`src/rtl/arbitro_memoria_dados.sv`:
```
// Sequencer/arbiter for the shared data memory: port 0 = MEM stage, port 1 = loader/debug master.
// Build option: define ARB_FIXED_PRIORITY_EN to make port 0 win every tie (no round-robin pointer).
module arbitro_memoria_dados #(
  parameter int unsigned DATA_W  = 32,
  parameter int unsigned ADDR_W  = 32,
  parameter int unsigned LATENCY = 2
) (
  input  logic              clock,
  input  logic              reset_n,
  input  logic              req0,
  input  logic              we0,
  input  logic [ADDR_W-1:0] addr0,
  input  logic [DATA_W-1:0] wdata0,
  output logic              gnt0,
  output logic              done0,
  output logic [DATA_W-1:0] rdata0,
  input  logic              req1,
  input  logic              we1,
  input  logic [ADDR_W-1:0] addr1,
  input  logic [DATA_W-1:0] wdata1,
  output logic              gnt1,
  output logic              done1,
  output logic [DATA_W-1:0] rdata1,
  output logic              mem_read,
  output logic              mem_write,
  output logic [ADDR_W-1:0] mem_addr,
  output logic [DATA_W-1:0] mem_wdata,
  input  logic [DATA_W-1:0] mem_rdata,
  output logic              stall0
);

  localparam int unsigned LAT   = (LATENCY < 1) ? 1 : LATENCY;
  localparam int unsigned CNT_W = (LAT > 1) ? $clog2(LAT) : 1;
  localparam logic [CNT_W-1:0] CNT_LAST = CNT_W'(LAT - 1);

  typedef enum logic [1:0] {
    IDLE   = 2'd0,
    ACCESS = 2'd1,
    DONE   = 2'd2
  } state_t;

  state_t            state, state_nx;
  logic              owner, owner_nx;
  logic [CNT_W-1:0]  cnt, cnt_nx;
  logic              gnt0_nx, gnt1_nx, done0_nx, done1_nx;
  logic              mem_read_nx, mem_write_nx;
  logic [ADDR_W-1:0] mem_addr_nx;
  logic [DATA_W-1:0] mem_wdata_nx, rdata0_nx, rdata1_nx;
  logic              win_valid_c, win_c, sel_we_c;
`ifndef ARB_FIXED_PRIORITY_EN
  logic              prio1, prio1_nx;
`endif

  // Winner select: win_c = 1 means port 1
  always_comb begin
    win_valid_c = req0 | req1;
`ifdef ARB_FIXED_PRIORITY_EN
    win_c = ~req0;
`else
    win_c = (req0 & req1) ? prio1 : req1;
`endif
  end

  // Next-state and next-output logic
  always_comb begin
    state_nx     = state;
    owner_nx     = owner;
    cnt_nx       = cnt;
    gnt0_nx      = 1'b0;
    gnt1_nx      = 1'b0;
    done0_nx     = 1'b0;
    done1_nx     = 1'b0;
    mem_read_nx  = mem_read;
    mem_write_nx = mem_write;
    mem_addr_nx  = mem_addr;
    mem_wdata_nx = mem_wdata;
    rdata0_nx    = rdata0;
    rdata1_nx    = rdata1;
    sel_we_c     = 1'b0;
`ifndef ARB_FIXED_PRIORITY_EN
    prio1_nx     = prio1;
`endif
    case (state)
      IDLE, DONE: begin
        if (win_valid_c) begin
          sel_we_c     = win_c ? we1 : we0;
          gnt0_nx      = ~win_c;
          gnt1_nx      = win_c;
          owner_nx     = win_c;
          mem_addr_nx  = win_c ? addr1 : addr0;
          mem_wdata_nx = win_c ? wdata1 : wdata0;
          mem_read_nx  = ~sel_we_c;
          mem_write_nx = sel_we_c;
          cnt_nx       = '0;
          state_nx     = ACCESS;
`ifndef ARB_FIXED_PRIORITY_EN
          prio1_nx     = ~win_c;
`endif
        end else begin
          state_nx = IDLE;
        end
      end
      ACCESS: begin
        if (cnt == CNT_LAST) begin
          if (mem_read) begin
            if (owner) rdata1_nx = mem_rdata;
            else       rdata0_nx = mem_rdata;
          end
          mem_read_nx  = 1'b0;
          mem_write_nx = 1'b0;
          done0_nx     = ~owner;
          done1_nx     = owner;
          cnt_nx       = '0;
          state_nx     = DONE;
        end else begin
          cnt_nx = cnt + CNT_W'(1);
        end
      end
      default: state_nx = IDLE;
    endcase
  end

  // State and registered outputs; reset abandons any access in flight
  always_ff @(posedge clock or negedge reset_n) begin
    if (!reset_n) begin
      state     <= IDLE;
      owner     <= 1'b0;
      cnt       <= '0;
      gnt0      <= 1'b0;
      gnt1      <= 1'b0;
      done0     <= 1'b0;
      done1     <= 1'b0;
      mem_read  <= 1'b0;
      mem_write <= 1'b0;
      mem_addr  <= '0;
      mem_wdata <= '0;
      rdata0    <= '0;
      rdata1    <= '0;
`ifndef ARB_FIXED_PRIORITY_EN
      prio1     <= 1'b0;
`endif
    end else begin
      state     <= state_nx;
      owner     <= owner_nx;
      cnt       <= cnt_nx;
      gnt0      <= gnt0_nx;
      gnt1      <= gnt1_nx;
      done0     <= done0_nx;
      done1     <= done1_nx;
      mem_read  <= mem_read_nx;
      mem_write <= mem_write_nx;
      mem_addr  <= mem_addr_nx;
      mem_wdata <= mem_wdata_nx;
      rdata0    <= rdata0_nx;
      rdata1    <= rdata1_nx;
`ifndef ARB_FIXED_PRIORITY_EN
      prio1     <= prio1_nx;
`endif
    end
  end

  // Pipeline stall: waiting for a grant, or own access still in flight
  assign stall0 = reset_n & ((req0 & ~gnt0) | (~owner & (state == ACCESS)));

endmodule
```
`config.mk`:
```
export PLATFORM = ihp-sg13g2
export DESIGN_NAME = arbitro_memoria_dados
export DESIGN_NICKNAME = d
export VERILOG_FILES = /design/src/rtl/arbitro_memoria_dados.sv
export SDC_FILE = /design/constraint.sdc
export NUM_CORES = 1
export LEC_CHECK = 0
export BUFFER_PORTS_ARGS = -buffer_cell sg13g2_buf_1
export CAP_MARGIN = 40
export CORE_ASPECT_RATIO = 0.5
export CORE_UTILIZATION = 49
export CTS_CLUSTER_DIAMETER = 100
export DETAILED_ROUTE_END_ITERATION = 12
export PLACE_DENSITY = 0.82
export SLEW_MARGIN = 10
export SYNTH_ARGS = -nofsm -noshare
export SYNTH_HDL_FRONTEND = slang
export SYNTH_SLANG_ARGS = --single-unit
```
`constraint.sdc`:
```
create_clock -name clock -period 1.4 [get_ports clock]
set_input_delay 0.14 -clock clock [delete_from_list [all_inputs] [get_ports clock]]
set_output_delay 0.14 -clock clock [all_outputs]
set_load 0.01 [all_outputs]
```
# [Word level (Yosys, flattened, before mapping)]
# Index checks and enable logic that the tools add are counted.
[op_classes] eq_ne=4 addsub=1 reduce_logical=8 n_bitwise=10 muxes=23
[op_table] op="$mux 32" n=2
[op_table] op="$mux 1" n=16
[op_table] op="$reduce_and 4->1" n=2
[op_table] op="$pmux 1 s2" n=3
[op_table] op="$and 1x1->1" n=4
[op_table] op="$ne 2x2->1 const B" n=2
[op_table] op="$not 1->1" n=4
[op_table] op="$pmux 2 s2" n=1
[op_table] op="$reduce_and 2->1" n=2
[op_table] op="$reduce_and 3->1" n=1
[op_table] op="$eq 2x1->1 const B" n=1
[op_table] op="$eq 2x2->1 const B" n=1
[op_table] op="$logic_not 2->1" n=1
[op_table] op="$mux 2" n=1
[op_table] op="$or 1x1->1" n=2
[op_table] op="$reduce_bool 2->1" n=1
[op_table] op="$reduce_or 2->1" n=1
[op_table] op="$add 1x1->1 const B" n=1
[totals] input_bits=166 regBits=139 wordCells=60 out_inout_bits=135

# [Logic depth before layout (Yosys ltp)]
# Gate-level depths: netlist of run 1.
[logic_depth] word_depth=6 depth_mapped=6 mapped_depth_nobuf=3

# [Least setup slack after synthesis of run 1]
# Ideal clock, no wire load.
[synth_timing] path_kind="register -> register" startpoint="register state[0]" endpoint="register rdata0[0]" stages_incl_launch_ff=7 n_path_buf=3 setup_time_ns=0.122 t_required_ns=1.278 period_less_slack_ns=1.068 arrival_ns=0.946 path_slack_ns=0.332 path_cell_list="dfrbpq_1 -> buf_8 -> nand3b_1 -> buf_4 -> nor3_2 -> buf_8 -> mux2_1"
[synth_between] elab_chain_len=2
[synth_lines] item="from (decl)" line="42" text="state_t state, state_nx;"
[synth_lines] item="from (signal assigned)" line="143" text="state <= state_nx;"
[synth_lines] item="$eq 2x1->1" line="83" text="case (state)"
[synth_lines] item="$reduce_and 4->1 (no source line)"
[synth_lines] item="to (signal assigned)" line="154" text="rdata0 <= rdata0_nx;"
[synth_lines] item="to (decl)" line="16" text="output logic [DATA_W-1:0] rdata0,"
# Every way passes these cells.
# A chain may end at the register's enable or synchronous reset.

# [Worst setup path after layout of run 1]
[layout_timing] startpoint="register state[0]" endpoint="register mem_wdata[3]"
[layout_between] elab_chain_len=3 word_cells_on_any_way=4 cone_classes="1 x eq/ne; 3 x reduce/logical"
[layout_lines] item="$eq 2x2->1 / $logic_not 2->1 (equally long branches)" line="83"
[layout_lines] item="$reduce_or 2->1 (*)" line="83"
[layout_lines] item="$reduce_and 2->1 (no source line) (*)"
[layout_lines] item="to (signal assigned)" line="153" text="mem_wdata <= mem_wdata_nx;"
[layout_lines] item="to (decl)" line="27" text="output logic [DATA_W-1:0] mem_wdata,"
# Every way passes the cells marked *; elsewhere a longest branch is shown, timed or not.

==> results of run 1 <==
[power breakdown]
| part | internal, mW | switching, mW |
|---|---|---|
| logic | 2.11 | 2.72 |
| registers | 7.99 | 0.772 |
| clock network | 3.41 | 1.50 |
[what timing repair did]
action,4_1_cts,5_1_grt
gates resized for setup,1,11
hold buffers,146,0
setup endpoints to repair,1,6
endpoints found under the hold margin,123,0
[metal layers]
metal / routed length, um / track usage / vias up
Metal5: 56 / 0 / -
Metal4: 5525 / 0.03722 / 14
Metal3: 12680 / 0.1662 / 704
Metal2: 21130 / 0.4022 / 3452
Metal1: - / - / 3315
[logic make-up after synthesis]
| family | after synthesis |
|---|---|
| buffers and inverters | 66 |
| flip-flops | 139 |
| AO/OA/AOI/OAI | 73 |
| multiplexers | 64 |
| AND/OR/NAND/NOR | 215 |
[tightest hold or removal path, delay by kind of cell]
family / cells / cell delay (ns)
buf+inv: 1 / 0.06
simple gates: 2 / 0.13
[how the worst max path moves through the flow]
stage / slack (ns) / depth (start not counted) / end / startpoint
after global placement: 0.24 / 5 / rdata1[18]$_DFFE_PN0P_ / state[0]$_DFFE_PN0P_
final: 0.05 / 6 / mem_wdata[3]$_DFFE_PN0P_ / state[0]$_DFFE_PN0P_
after global routing: -0.01 / 6 / mem_wdata[3]$_DFFE_PN0P_ / state[0]$_DFFE_PN0P_
after floorplan: 0.33 / 6 / rdata0[0]$_DFFE_PN0P_ / state[0]$_DFFE_PN0P_
after detailed placement: 0.17 / 6 / mem_addr[0]$_DFFE_PN0P_ / state[0]$_DFFE_PN0P_
after CTS: 0.02 / 5 / stall0 / state[0]$_DFFE_PN0P_
[sequential cells by signal, indices dropped and copies added (netlist names)]
register	count
gnt0	1
prio1	1
mem_wdata	32
mem_read	1
mem_addr	32
rdata1	32
cnt	1
mem_write	1
done1	1
state	2
done0	1
rdata0	32
gnt1	1
owner	1
[synthesized netlist by cell type, types with 2 or more instances]
| library cell | n | area, sq um |
|---|---|---|
| dfrbpq_1 | 139 | 6809 |
| buf_2 | 13 | 117.9 |
| buf_8 | 7 | 165.1 |
| nand3_1 | 128 | 1161 |
| and2_1 | 2 | 18.14 |
| nor3_2 | 2 | 32.66 |
| o21ai_1 | 66 | 598.8 |
| nand4_1 | 64 | 696.7 |
| a21o_1 | 3 | 38.10 |
| nor2b_1 | 4 | 36.29 |
| nand2b_1 | 3 | 27.22 |
| buf_1 | 38 | 275.8 |
| nor2_1 | 4 | 29.03 |
| inv_1 | 7 | 38.10 |
| mux2_1 | 64 | 1161 |
| a221oi_1 | 2 | 29.03 |
| a22oi_1 | 2 | 21.70 |
| nand2_1 | 5 | 36.29 |
[placed cells by master, fill, tap and decap left out, types with 3 or more instances in the layout]
master	count
a21o_1	3
nor2_1	4
nand3_1	128
buf_16	16
nand2_1	5
dlygate4sd3_1	146
buf_1	399
dfrbpq_1	139
o21ai_1	66
nand4_1	64
inv_1	17
buf_4	4
mux2_1	64
buf_2	18
nand2b_1	3
buf_8	33
[cell type report]
class | count | area share
clock inverter | 11 | 0.003356
inverter | 7 | 0.002238
clock buffer | 49 | 0.08432
multi-input combinational | 352 | 0.2200
sequential | 139 | 0.3817
timing repair buffer | 567 | 0.3084
[stage by stage]
step           cell area [sq um]    util  instances  total power [mW]
6_report                   17840  0.7856       1125             18.50
2_1_floorplan              11340       -        557             10.94
3_3_place_gp               13850  0.6101        918             12.79
3_5_place_dp               13860  0.6104        919             12.96
4_1_cts                    17810  0.7844       1125             18.14
5_1_grt                    17840  0.7856       1125             19.25
==> run summary, run 1 <==
The run finished, with violations left. The checks that failed: max-fanout violations. After detailed routing, the total wire length is 39400 um.

The cell area after technology mapping came out at 11340 sq um. The tools report the endpoint of the worst hold-timing path as mem_wdata[13]$_DFFE_PN0P_. The worst setup path is launched from a flop. The setup slack of the worst register-to-register path is 0.05 ns, and the detail-routed net length per standard cell is 35.02 um. The number of buffers and inverters on the critical path is 4. The hold violation total from the final report is 0. The number of global-route vias before repair was 7295. The tapcell count came out at 0. Summing all multi-input logic gate instances after layout gives 3925 sq um.

The static leakage power came out at 497.2 nW. The tools report the kind of end point of the critical path as a flop. The tools report the launch point of the worst hold path as wdata0[13]. The most numerous cell type found on the critical path is buf_1. The overall global routing resource usage is 0.1427. The final layout contains 1282 nets. The per-cell via count in the routed design is 6.653, and the number of detailed-route iterations in the first pass is 5. The final worst-path cycle share is 0.9666, and the number of cells traversed by the worst hold path is 3. The die covers 35660 sq um. The effective utilization at floorplan was 0.4993; the largest net degree at the start of global routing was 17. The pre-CTS setup slack is 0.1719 ns. The critical setup path kind is reg2reg. The share of final-layout standard cells stronger than drive strength 1 is 0.06756. Setup violations remaining at the end of the flow were counted as 0. The class of the worst hold path was in2reg.

The floorplan core area was 22710 sq um. The number of different library cells used by synthesis comes to 22. Across all setup checks in the final design, the least slack found is 0.04680 ns. Dividing total power by cell area gives a power density of 1037 nW/um^2. The layout overhead on the synthesized area works out to 57.34%. Across all layers, the routed design uses 7485 vias. Synthesis inferred 139 register bits.

The number of nets produced by synthesis is 723. Setup fix buffers added after clock tree synthesis: 0. The first global-routing pass estimated 57110 um of wire.

The setup TNS was 0 ns; the die outline height was 142.6 um. Derived from the worst setup path, the maximum achievable clock frequency is 739.0 MHz. The tools report the residual antenna-violating net count after detailed routing as 0. The critical path goes through buf_2 > inv_2 > buf_1 > buf_1 > nand4_1 > nand3_1.

On the critical path, the stage with the largest delay is an instance of nand4_1. The number of antenna diodes in the final layout is 0. In the routed design, unresolved DRC markers number 0. The multiplexer area fraction after synthesis is 0.1024. For the worst setup path, the data required time is 1.61 ns. The run gives 0.6006 as the sequential area share after synthesis.

Data on the critical path arrives at its endpoint at 1.57 ns. The warning count from the yosys run was 1. The final critical path time including I/O delays and setup was 1.353 ns; the highest cell delay on the worst timing path was 0.27 ns. For the max-fanout violation count, the log shows 1. After synthesis, the largest family of logic cells by area is simple AND/OR/NAND/NOR gates.

The maximum fanout encountered on the critical timing path was 8. The tools report the CTS root buffer as buf_8. In this run the number of H-tree levels came out at 5.

The cell family contributing the most delay on the critical path is buffers and inverters. The source of the worst register-to-register timing path was state[0]$_DFFE_PN0P_. The xor-xnor portion of the synthesized cell area was 0; the simple-gate portion of the synthesized area was 0.1824. Setup repair after global routing could not meet its margin everywhere. At the pin with the least slew margin, the transition time is 0.2531 ns. The worst max-slew margin expressed relative to the limit is 0.8991. The tools report the final weighted congestion in routability-driven placement as 0.5576. Synthesis produced a netlist whose cell count is 557. The number of antenna violations at the first check in global routing came out at 0.

The run gives 0.01390 ns as the worst-case clock skew. Counting cells, the worst reg-to-reg path comes to 6. The endpoint identified for the worst register-to-register timing path is mem_wdata[3]$_DFFE_PN0P_.

The HPWL reported at the end of detailed placement is 24720 um. The most common flop cell mapped by yosys is dfrbpq_1. The tools report the I/O pin count as 301. The area fraction in compound gates after synthesis is 0.06064, and the number of port buffers is 300. Clock-pin slew was measured on the worst setup and hold paths at 0.03 ns.

The filler cells instantiated in the layout total 773. Across the run, the number of max-cap violations was 0. The run gives 0 as the max-slew violation count.

The die is 250.1 um wide. The mean instance size in the synthesized netlist works out to 20.36 sq um. For the number of sinks on the clock net, the log shows 139. The sequential cells in the finished layout cover a total of 6809 sq um.

The run gives 0.37 ns as the insertion delay to the later sink of the worst-skew pair. The floorplan has 28 rows. Final hold analysis gives a worst-case slack of 0.01163 ns. The logs give 0.03315 V for the worst vdd rail ir drop and 49 for the number of buffers inserted during clock tree synthesis. The longest clock path from root to sink contains 3 buffers. The tools report the final global-route overflow total as 0. For this block, the initial DRC count from the detailed router was 843. TritonCTS built the clock tree.
Note: power is estimated with default switching activity, not from simulation.
==> inputs of run 2 (changes only) <==
Settings changed: CORE_UTILIZATION 49 to 31, PLACE_DENSITY 0.82 to 0.57.
Clock period 1.4 ns to 1.5 ns, I/O delays scaled along.
==> run 2 against run 1 <==
  * Final cell count fell by 2.5%
  * Final area is 2.6% lower
  * The flow still finishes with violations (max-fanout violations)
  * Critical path depth is 1 higher
  * Critical endpoint is now mem_addr[19]$_DFFE_PN0P_
==> run summary, run 2 (same netlist as run 1, synthesis figures left out) <==
The number of global-route vias before repair is 6561 (was 7295). The class of the worst hold path is in2reg (unchanged). The number of port buffers was 300 (unchanged); the setup fix buffers added after clock tree synthesis was 0 (unchanged). The tightest hold margin is 0.001098 ns (was 0.01163 ns). The critical path endpoint was mem_addr[19]$_DFFE_PN0P_ (was mem_wdata[3]$_DFFE_PN0P_). The number of detailed-route iterations in the first pass came out at 5 (unchanged). The maximum fanout encountered on the critical timing path was 8 (unchanged); the effective utilization at floorplan was 0.3177 (was 0.4993). The deepest level of the CTS H-tree was 5 (unchanged).

The slew of the pin with the lowest slew margin was 0.2546 ns (was 0.2531 ns); the data arrival time of the critical path was 1.66 ns (was 1.57 ns). Destination of the worst register-to-register timing path: mem_addr[19]$_DFFE_PN0P_ (was mem_wdata[3]$_DFFE_PN0P_). The power density normalized to cell area came out at 985.9 nW/um^2 (was 1037 nW/um^2). The number of buffers on the longest clock path is 3 (unchanged).

The pre-CTS setup slack was 0.2732 ns (was 0.1719 ns). Violated checks: max-fanout violations (unchanged). For the area occupied by registers, the log shows 6809 sq um (unchanged). The number of inserted diodes came out at 0 (unchanged). The number of buffers inserted during clock tree synthesis came out at 49 (unchanged). TritonCTS built the clock tree. The share of final-layout standard cells stronger than drive strength 1 was 0.06290 (was 0.06756); the worst vdd rail ir drop was 0.01328 V (was 0.03315 V). The count of nets after finishing is 1254 (was 1282). The run gives 139 (unchanged) as the number of sinks on the clock net. Worst path cell trace: buf_2 > nor2b_1 > buf_2 > buf_1 > nand3_1 > nand3_1 > dlygate4sd3_1 (was buf_2 > inv_2 > buf_1 > buf_1 > nand4_1 > nand3_1).

The CTS root buffer is buf_8 (unchanged). The number of cell instances on the worst register-to-register path was 7 (was 6); the final critical path time including I/O delays and setup was 1.418 ns (was 1.353 ns). The tools report the data required time at the worst endpoint as 1.74 ns (was 1.61 ns). The run gives 17 (unchanged) as the largest net degree at the start of global routing. The flow ran to the end, but the final reports show violations. The number of DRC markers after the initial detailed-route iteration came out at 382 (was 843). The critical setup path kind was reg2reg (unchanged). The max-slew violation count came out at 0 (unchanged). The detail-routed net length per standard cell works out to 31.28 um (was 35.02 um). For the setup slack of the worst register-to-register path, the log shows 0.08 ns (was 0.05 ns). The logs give 1286 nW (was 497.2 nW) for the static leakage power and 0 (unchanged) for the residual antenna-violating net count after detailed routing. The layout overhead on the synthesized area came out at 53.26% (was 57.34%). The kind of end point of the critical path is a flop (unchanged). The total cell area at the placement stage was 13890 sq um (was 13860 sq um). The cell type group with the largest total delay on the critical path is buffers and inverters (unchanged). The tools report the worst max-slew margin expressed relative to the limit as 0.8985 (was 0.8991).

The final weighted congestion in routability-driven placement is 0.4773 (was 0.5576). Multi-input combinational cell area: 3921 sq um (was 3925 sq um). The chip width works out to 305.5 um (was 250.1 um). The minimum setup slack in the final design was 0.08228 ns (was 0.04680 ns).

Overall global routing resource usage: 0.08335 (was 0.1427). The die outline height was 170.2 um (was 142.6 um); the aggregate routed wire length was 34320 um (was 39400 um). The routed via count is 6649 (was 7485), and the insertion delay to the later sink of the worst-skew pair is 0.36 ns (was 0.37 ns). Maximum clock rate: 705.4 MHz (was 739.0 MHz). Remaining design rule violation count: 0 (unchanged). The CTS clock-pin slew for the worst setup and hold paths works out to 0.03 ns (about the same).

The row count is 35 (was 28), and the highest cell delay on the worst timing path is 0.37 ns (was 0.27 ns). The source of the worst register-to-register timing path is state[0]$_DFFE_PN0P_ (unchanged). The first-pass GRT wire length is 49980 um (was 57110 um).

Launching element type of the critical path: a flop (unchanged). The count of max-cap constraint violations was 0 (unchanged); the per-cell via count in the routed design was 6.061 (was 6.653). For the number of antenna violations at the first check in global routing, the log shows 0 (unchanged).

The run gives 0 (unchanged) as the tapcell count. The critical path buffer and inverter count is 4 (unchanged), and the final setup violation count is 0 (unchanged). The critical path startpoint was state[0]$_DFFE_PN0P_ (unchanged).

The number of cells on the critical path came out at 7 (was 6). The I/O pin count came out at 301 (unchanged). The number of cells traversed by the worst hold path is 3 (unchanged). Cell with the largest stage delay on the worst path: dlygate4sd3_1 (was nand4_1). The worst-case clock skew is 0.004864 ns (was 0.01390 ns), and the max-fanout violation count is 1 (unchanged). For the total of fill cells in the finished design, the log shows 2019 (was 773). The run gives 52000 sq um (was 35660 sq um) as the area of the die.

The setup TNS came out at 0 ns (unchanged). Most common cell after layout, fill and taps aside: buf_1 (unchanged). The logs give 35690 sq um (was 22710 sq um) for the floorplan core area and 17380 sq um (was 17840 sq um) for the area of all placed cells without fillers. The tools report the HPWL reported at the end of detailed placement as 26980 um (was 24720 um).

The run gives 0 (unchanged) as the hold violation total from the final report. The final worst-path cycle share came out at 0.9451 (was 0.9666). Final global-route overflow total: 0 (unchanged). Most used cells in the layout excluding fill and tap cells: 405 x buf_1, 139 x dfrbpq_1, 128 x nand3_1 (was 399 x buf_1, 146 x dlygate4sd3_1, 139 x dfrbpq_1).
-- run 2: power breakdown --
group / total, mW / internal (mW) / switching (mW)
registers: 8.13 / 7.46 / 0.667
clock network: 4.52 / 3.18 / 1.34
logic: 4.48 / 2.14 / 2.34
total: 17.1 / 12.8 / 4.35
-- run 2: worst min path at each step --
| stage | endpoint | slack (ns) | from |
|---|---|---|---|
| finish | mem_addr[23]$_DFFE_PN0P_ | 0.001 | addr0[23] |
| global route | mem_addr[12]$_DFFE_PN0P_ | 0.002 | addr0[12] |
| CTS | mem_wdata[22]$_DFFE_PN0P_ | 0.0004 | wdata1[22] |
| detailed placement | mem_write$_DFFE_PN0P_ | 0.29 | mem_write$_DFFE_PN0P_ |
| global placement | mem_write$_DFFE_PN0P_ | 0.29 | mem_write$_DFFE_PN0P_ |
| floorplan | cnt$_DFFE_PN0P_ | 0.25 | reset_n |
-- run 2: what timing repair did --
item | CTS | global route
setup endpoints to repair | 0 | 19
hold buffers | 111 | 6
resized for setup | 0 | 4
hold endpoints to repair | 107 | 5
-- run 2: area by class of cell --
cell class,count,area share
clock buffers,49,0.08656
clock inverters,11,0.003446
inverters,7,0.002193
multi-input cells,352,0.2256
flip-flops and latches,139,0.3919
repair buffers,539,0.2903
-- run 2: layer usage --
layer | wire length [um] | GRT usage | vias to the layer above
Metal1 | - | - | 3249
Metal2 | 21320 | 0.2416 | 3134
Metal3 | 11330 | 0.1033 | 266
Metal4 | 1674 | 0.006156 | 0
Metal5 | 0 | 0 | -
-- run 2: tightest hold or removal path: cells and delay by family --
family                 cells  cell delay, ns
AND/OR/NAND/NOR            2            0.11
buffers and inverters      1            0.06
-- run 2: per-stage QoR --
step                total power, mW  cells  utilization
floorplan                     10.21    557            -
global placement              12.13    920       0.3893
detailed placement            12.18    920       0.3893
CTS                           17.19   1091       0.4839
global route                  17.95   1097       0.4869
finish                        17.13   1097       0.4869
==> inputs of run 3 (changes only) <==
Settings changed: CORE_UTILIZATION 31 to 45, PLACE_DENSITY 0.57 to 0.78, TNS_END_PERCENT from default to 10.
==> run 3 against run 2 <==
  * The run still ends with max-fanout violations unresolved
  * Routed wire length rose by 3.5%
  * Final area fell by 0.89%
  * Flip-flop and latch count did not move
  * Non-clock buffer count fell by 11
  * Critical endpoint is now mem_addr[31]$_DFFE_PN0P_
  * Clock skew rose by 0.0055 ns
  * Via count rose by 6.0%
==> run summary, run 3 (same netlist as run 1, synthesis figures left out) <==
For the remaining design rule violation count, the log shows 0 (unchanged). The final global-route overflow total is 0 (unchanged). The area of the die was 38210 sq um (was 52000 sq um). The run gives 0 (unchanged) as the setup fix buffers added after clock tree synthesis.

The number of buffers on the longest clock path is 3 (unchanged). The logs give 0.01041 ns (was 0.004864 ns) for the worst-case clock skew and 139 (unchanged) for the number of sinks on the clock net. The tools report the row count as 29 (was 35). The number of cell instances on the worst register-to-register path works out to 7 (unchanged). The static leakage power came out at 632.5 nW (was 1286 nW). The cell with the largest stage delay on the worst path is dlygate4sd3_1 (unchanged). Largest net degree at the start of global routing: 17 (unchanged). The kind of end point of the critical path was a flop (unchanged). The logs give 1086 (was 1097) for the post-layout instance count excluding filler cells and 1.68 ns (was 1.66 ns) for the data arrival time of the critical path. Class of the worst hold path: in2reg (unchanged). The first-pass GRT wire length was 51880 um (was 49980 um). The number of port buffers came out at 300 (unchanged). The final setup violation count is 0 (unchanged), and the final weighted congestion in routability-driven placement is 0.5204 (was 0.4773). The tools report the number of buffers inserted during clock tree synthesis as 49 (unchanged).

The insertion delay to the later sink of the worst-skew pair is 0.37 ns (was 0.36 ns). The final worst-path cycle share came out at 0.9566 (was 0.9451). CTS root buffer: buf_8 (unchanged). The logs give 0.01799 V (was 0.01328 V) for the worst vdd rail ir drop and 0 ns (unchanged) for the setup TNS.

The routed via count came out at 7045 (was 6649). TritonCTS built the clock tree. The count of max-cap constraint violations was 0 (unchanged); the max-slew violation count was 0 (unchanged). The final critical path time including I/O delays and setup came out at 1.435 ns (was 1.418 ns).

The launching element type of the critical path is a flop (unchanged). The highest cell delay on the worst timing path is 0.37 ns (about the same). The detail-routed net length per standard cell came out at 32.70 um (was 31.28 um). Worst path cell trace: nand2b_1 > buf_2 > buf_1 > buf_2 > nand4_1 > nand3_1 > dlygate4sd3_1 (was buf_2 > nor2b_1 > buf_2 > buf_1 > nand3_1 > nand3_1 > dlygate4sd3_1). The CTS clock-pin slew for the worst setup and hold paths works out to 0.03 ns (about the same). The worst max-slew margin expressed relative to the limit is 0.8989 (was 0.8985), and the tapcell count is 0 (unchanged).

Most used cells in the layout excluding fill and tap cells: 389 x buf_1, 139 x dfrbpq_1, 128 x nand3_1 (was 405 x buf_1, 139 x dfrbpq_1, 128 x nand3_1). The destination of the worst register-to-register timing path was mem_addr[31]$_DFFE_PN0P_ (was mem_addr[19]$_DFFE_PN0P_). The flow ran to the end, but the final reports show violations. Setup repair after global routing could not meet its margin everywhere. Maximum fanout encountered on the critical timing path: 8 (unchanged). The overall power of the completed layout is 17.18 mW (was 17.13 mW), and the die outline height is 147.2 um (was 170.2 um).

The tools report the residual antenna-violating net count after detailed routing as 0 (unchanged). The logs give 0 (unchanged) for the number of inserted diodes and 696.9 MHz (was 705.4 MHz) for the maximum clock rate. Number of DRC markers after the initial detailed-route iteration: 685 (was 382). The tools report the source of the worst register-to-register timing path as prio1$_DFFE_PN0P_ (was state[0]$_DFFE_PN0P_). The I/O pin count is 301 (unchanged). The run gives 0.0001038 ns (was 0.001098 ns) as the tightest hold margin. The most common cell after layout, fill and taps aside is buf_1 (unchanged). By instance count, the cell type seen most on the critical path is buf_2. The critical setup path kind was reg2reg (unchanged). The per-cell via count in the routed design was 6.487 (was 6.061). The layout overhead on the synthesized area was 51.90% (was 53.26%).

Critical path endpoint: mem_addr[31]$_DFFE_PN0P_ (was mem_addr[19]$_DFFE_PN0P_). The setup slack of the worst register-to-register path came out at 0.07 ns (was 0.08 ns). The cell total after placement came out at 918 (was 920).

Violated checks: max-fanout violations (unchanged). The number of global-route vias before repair is 6834 (was 6561), and the chip width is 259.5 um (was 305.5 um). The deepest level of the CTS H-tree came out at 5 (unchanged). The tools report the effective utilization at floorplan as 0.4614 (was 0.3177).

The slew of the pin with the lowest slew margin is 0.2534 ns (was 0.2546 ns), and the hold violation total from the final report is 0 (unchanged). The data required time at the worst endpoint is 1.74 ns (about the same). The floorplan core area is 24570 sq um (was 35690 sq um). The number of antenna violations at the first check in global routing was 0 (unchanged); the overall global routing resource usage was 0.1177 (was 0.08335).

The count of nets after finishing was 1243 (was 1254); the number of detailed-route iterations in the first pass was 6 (was 5). The HPWL reported at the end of detailed placement was 25370 um (was 26980 um). The critical path startpoint is prio1$_DFFE_PN0P_ (was state[0]$_DFFE_PN0P_). The max-fanout violation count is 1 (unchanged).

The power density normalized to cell area came out at 997.8 nW/um^2 (was 985.9 nW/um^2). The aggregate routed wire length is 35510 um (was 34320 um), and the share of final-layout standard cells stronger than drive strength 1 is 0.07551 (was 0.06290).
==> run 3: power breakdown <==
group          internal [mW]  switching, mW
combinational           2.04           2.44
clock                   3.18           1.38
sequential              7.46          0.681
total                   12.7           4.50
==> run 3: repair_timing <==
action | 4_1_cts | 5_1_grt
endpoints found under the hold margin | 99 | 3
endpoints found under the setup margin | 0 | 12
hold buffers | 105 | 3
resized for setup | 0 | 12
==> run 3: worst min path at each step <==
stage          slack [ns]                  endpoint  cells past startpoint                  start
2_1_floorplan        0.25           cnt$_DFFE_PN0P_                      0                reset_n
3_3_place_gp         0.29     mem_write$_DFFE_PN0P_                      2  mem_write$_DFFE_PN0P_
3_5_place_dp         0.28           done0$_DFF_PN0_                      1      owner$_DFFE_PN0P_
4_1_cts            0.0002  mem_addr[10]$_DFFE_PN0P_                      3              addr1[10]
5_1_grt            -0.005  mem_addr[30]$_DFFE_PN0P_                      3              addr1[30]
6_report           0.0001   mem_addr[9]$_DFFE_PN0P_                      3               addr1[9]
==> run 3: metrics by stage <==
step / worst slack, ns / area, sq um / utilization
final: 0.06504 / 17220 / 0.7009
after global placement: 0.2738 / 13870 / 0.5643
after global routing: -0.007751 / 17220 / 0.7009
after detailed placement: 0.1710 / 13870 / 0.5646
after floorplan: 0.4322 / 11340 / -
after CTS: 0.02072 / 17150 / 0.6980
==> run 3: metal layers <==
metal | part of all wire | routed length, um | global-route usage
Metal3 | 0.32 | 11240 | 0.1354
Metal5 | 0.0015 | 53 | 0
Metal4 | 0.11 | 3790 | 0.02267
Metal2 | 0.58 | 20420 | 0.3425
==> run 3: final cells by class <==
cell class              count  area (sq um)
flip-flops and latches    139          6809
repair buffers            528          4893
fillers                   999          7350
multi-input cells         352          3917
clock buffers              49          1504
inverters                   7         38.10
clock inverters            11         59.88
==> run 3: worst max-delay path, delay by kind of cell, from the launching register on <==
kind | cells | cell delay, ns
DFF | 1 | 0.21
and+or+nand+nor | 3 | 0.34
buffers and inverters | 4 | 0.77
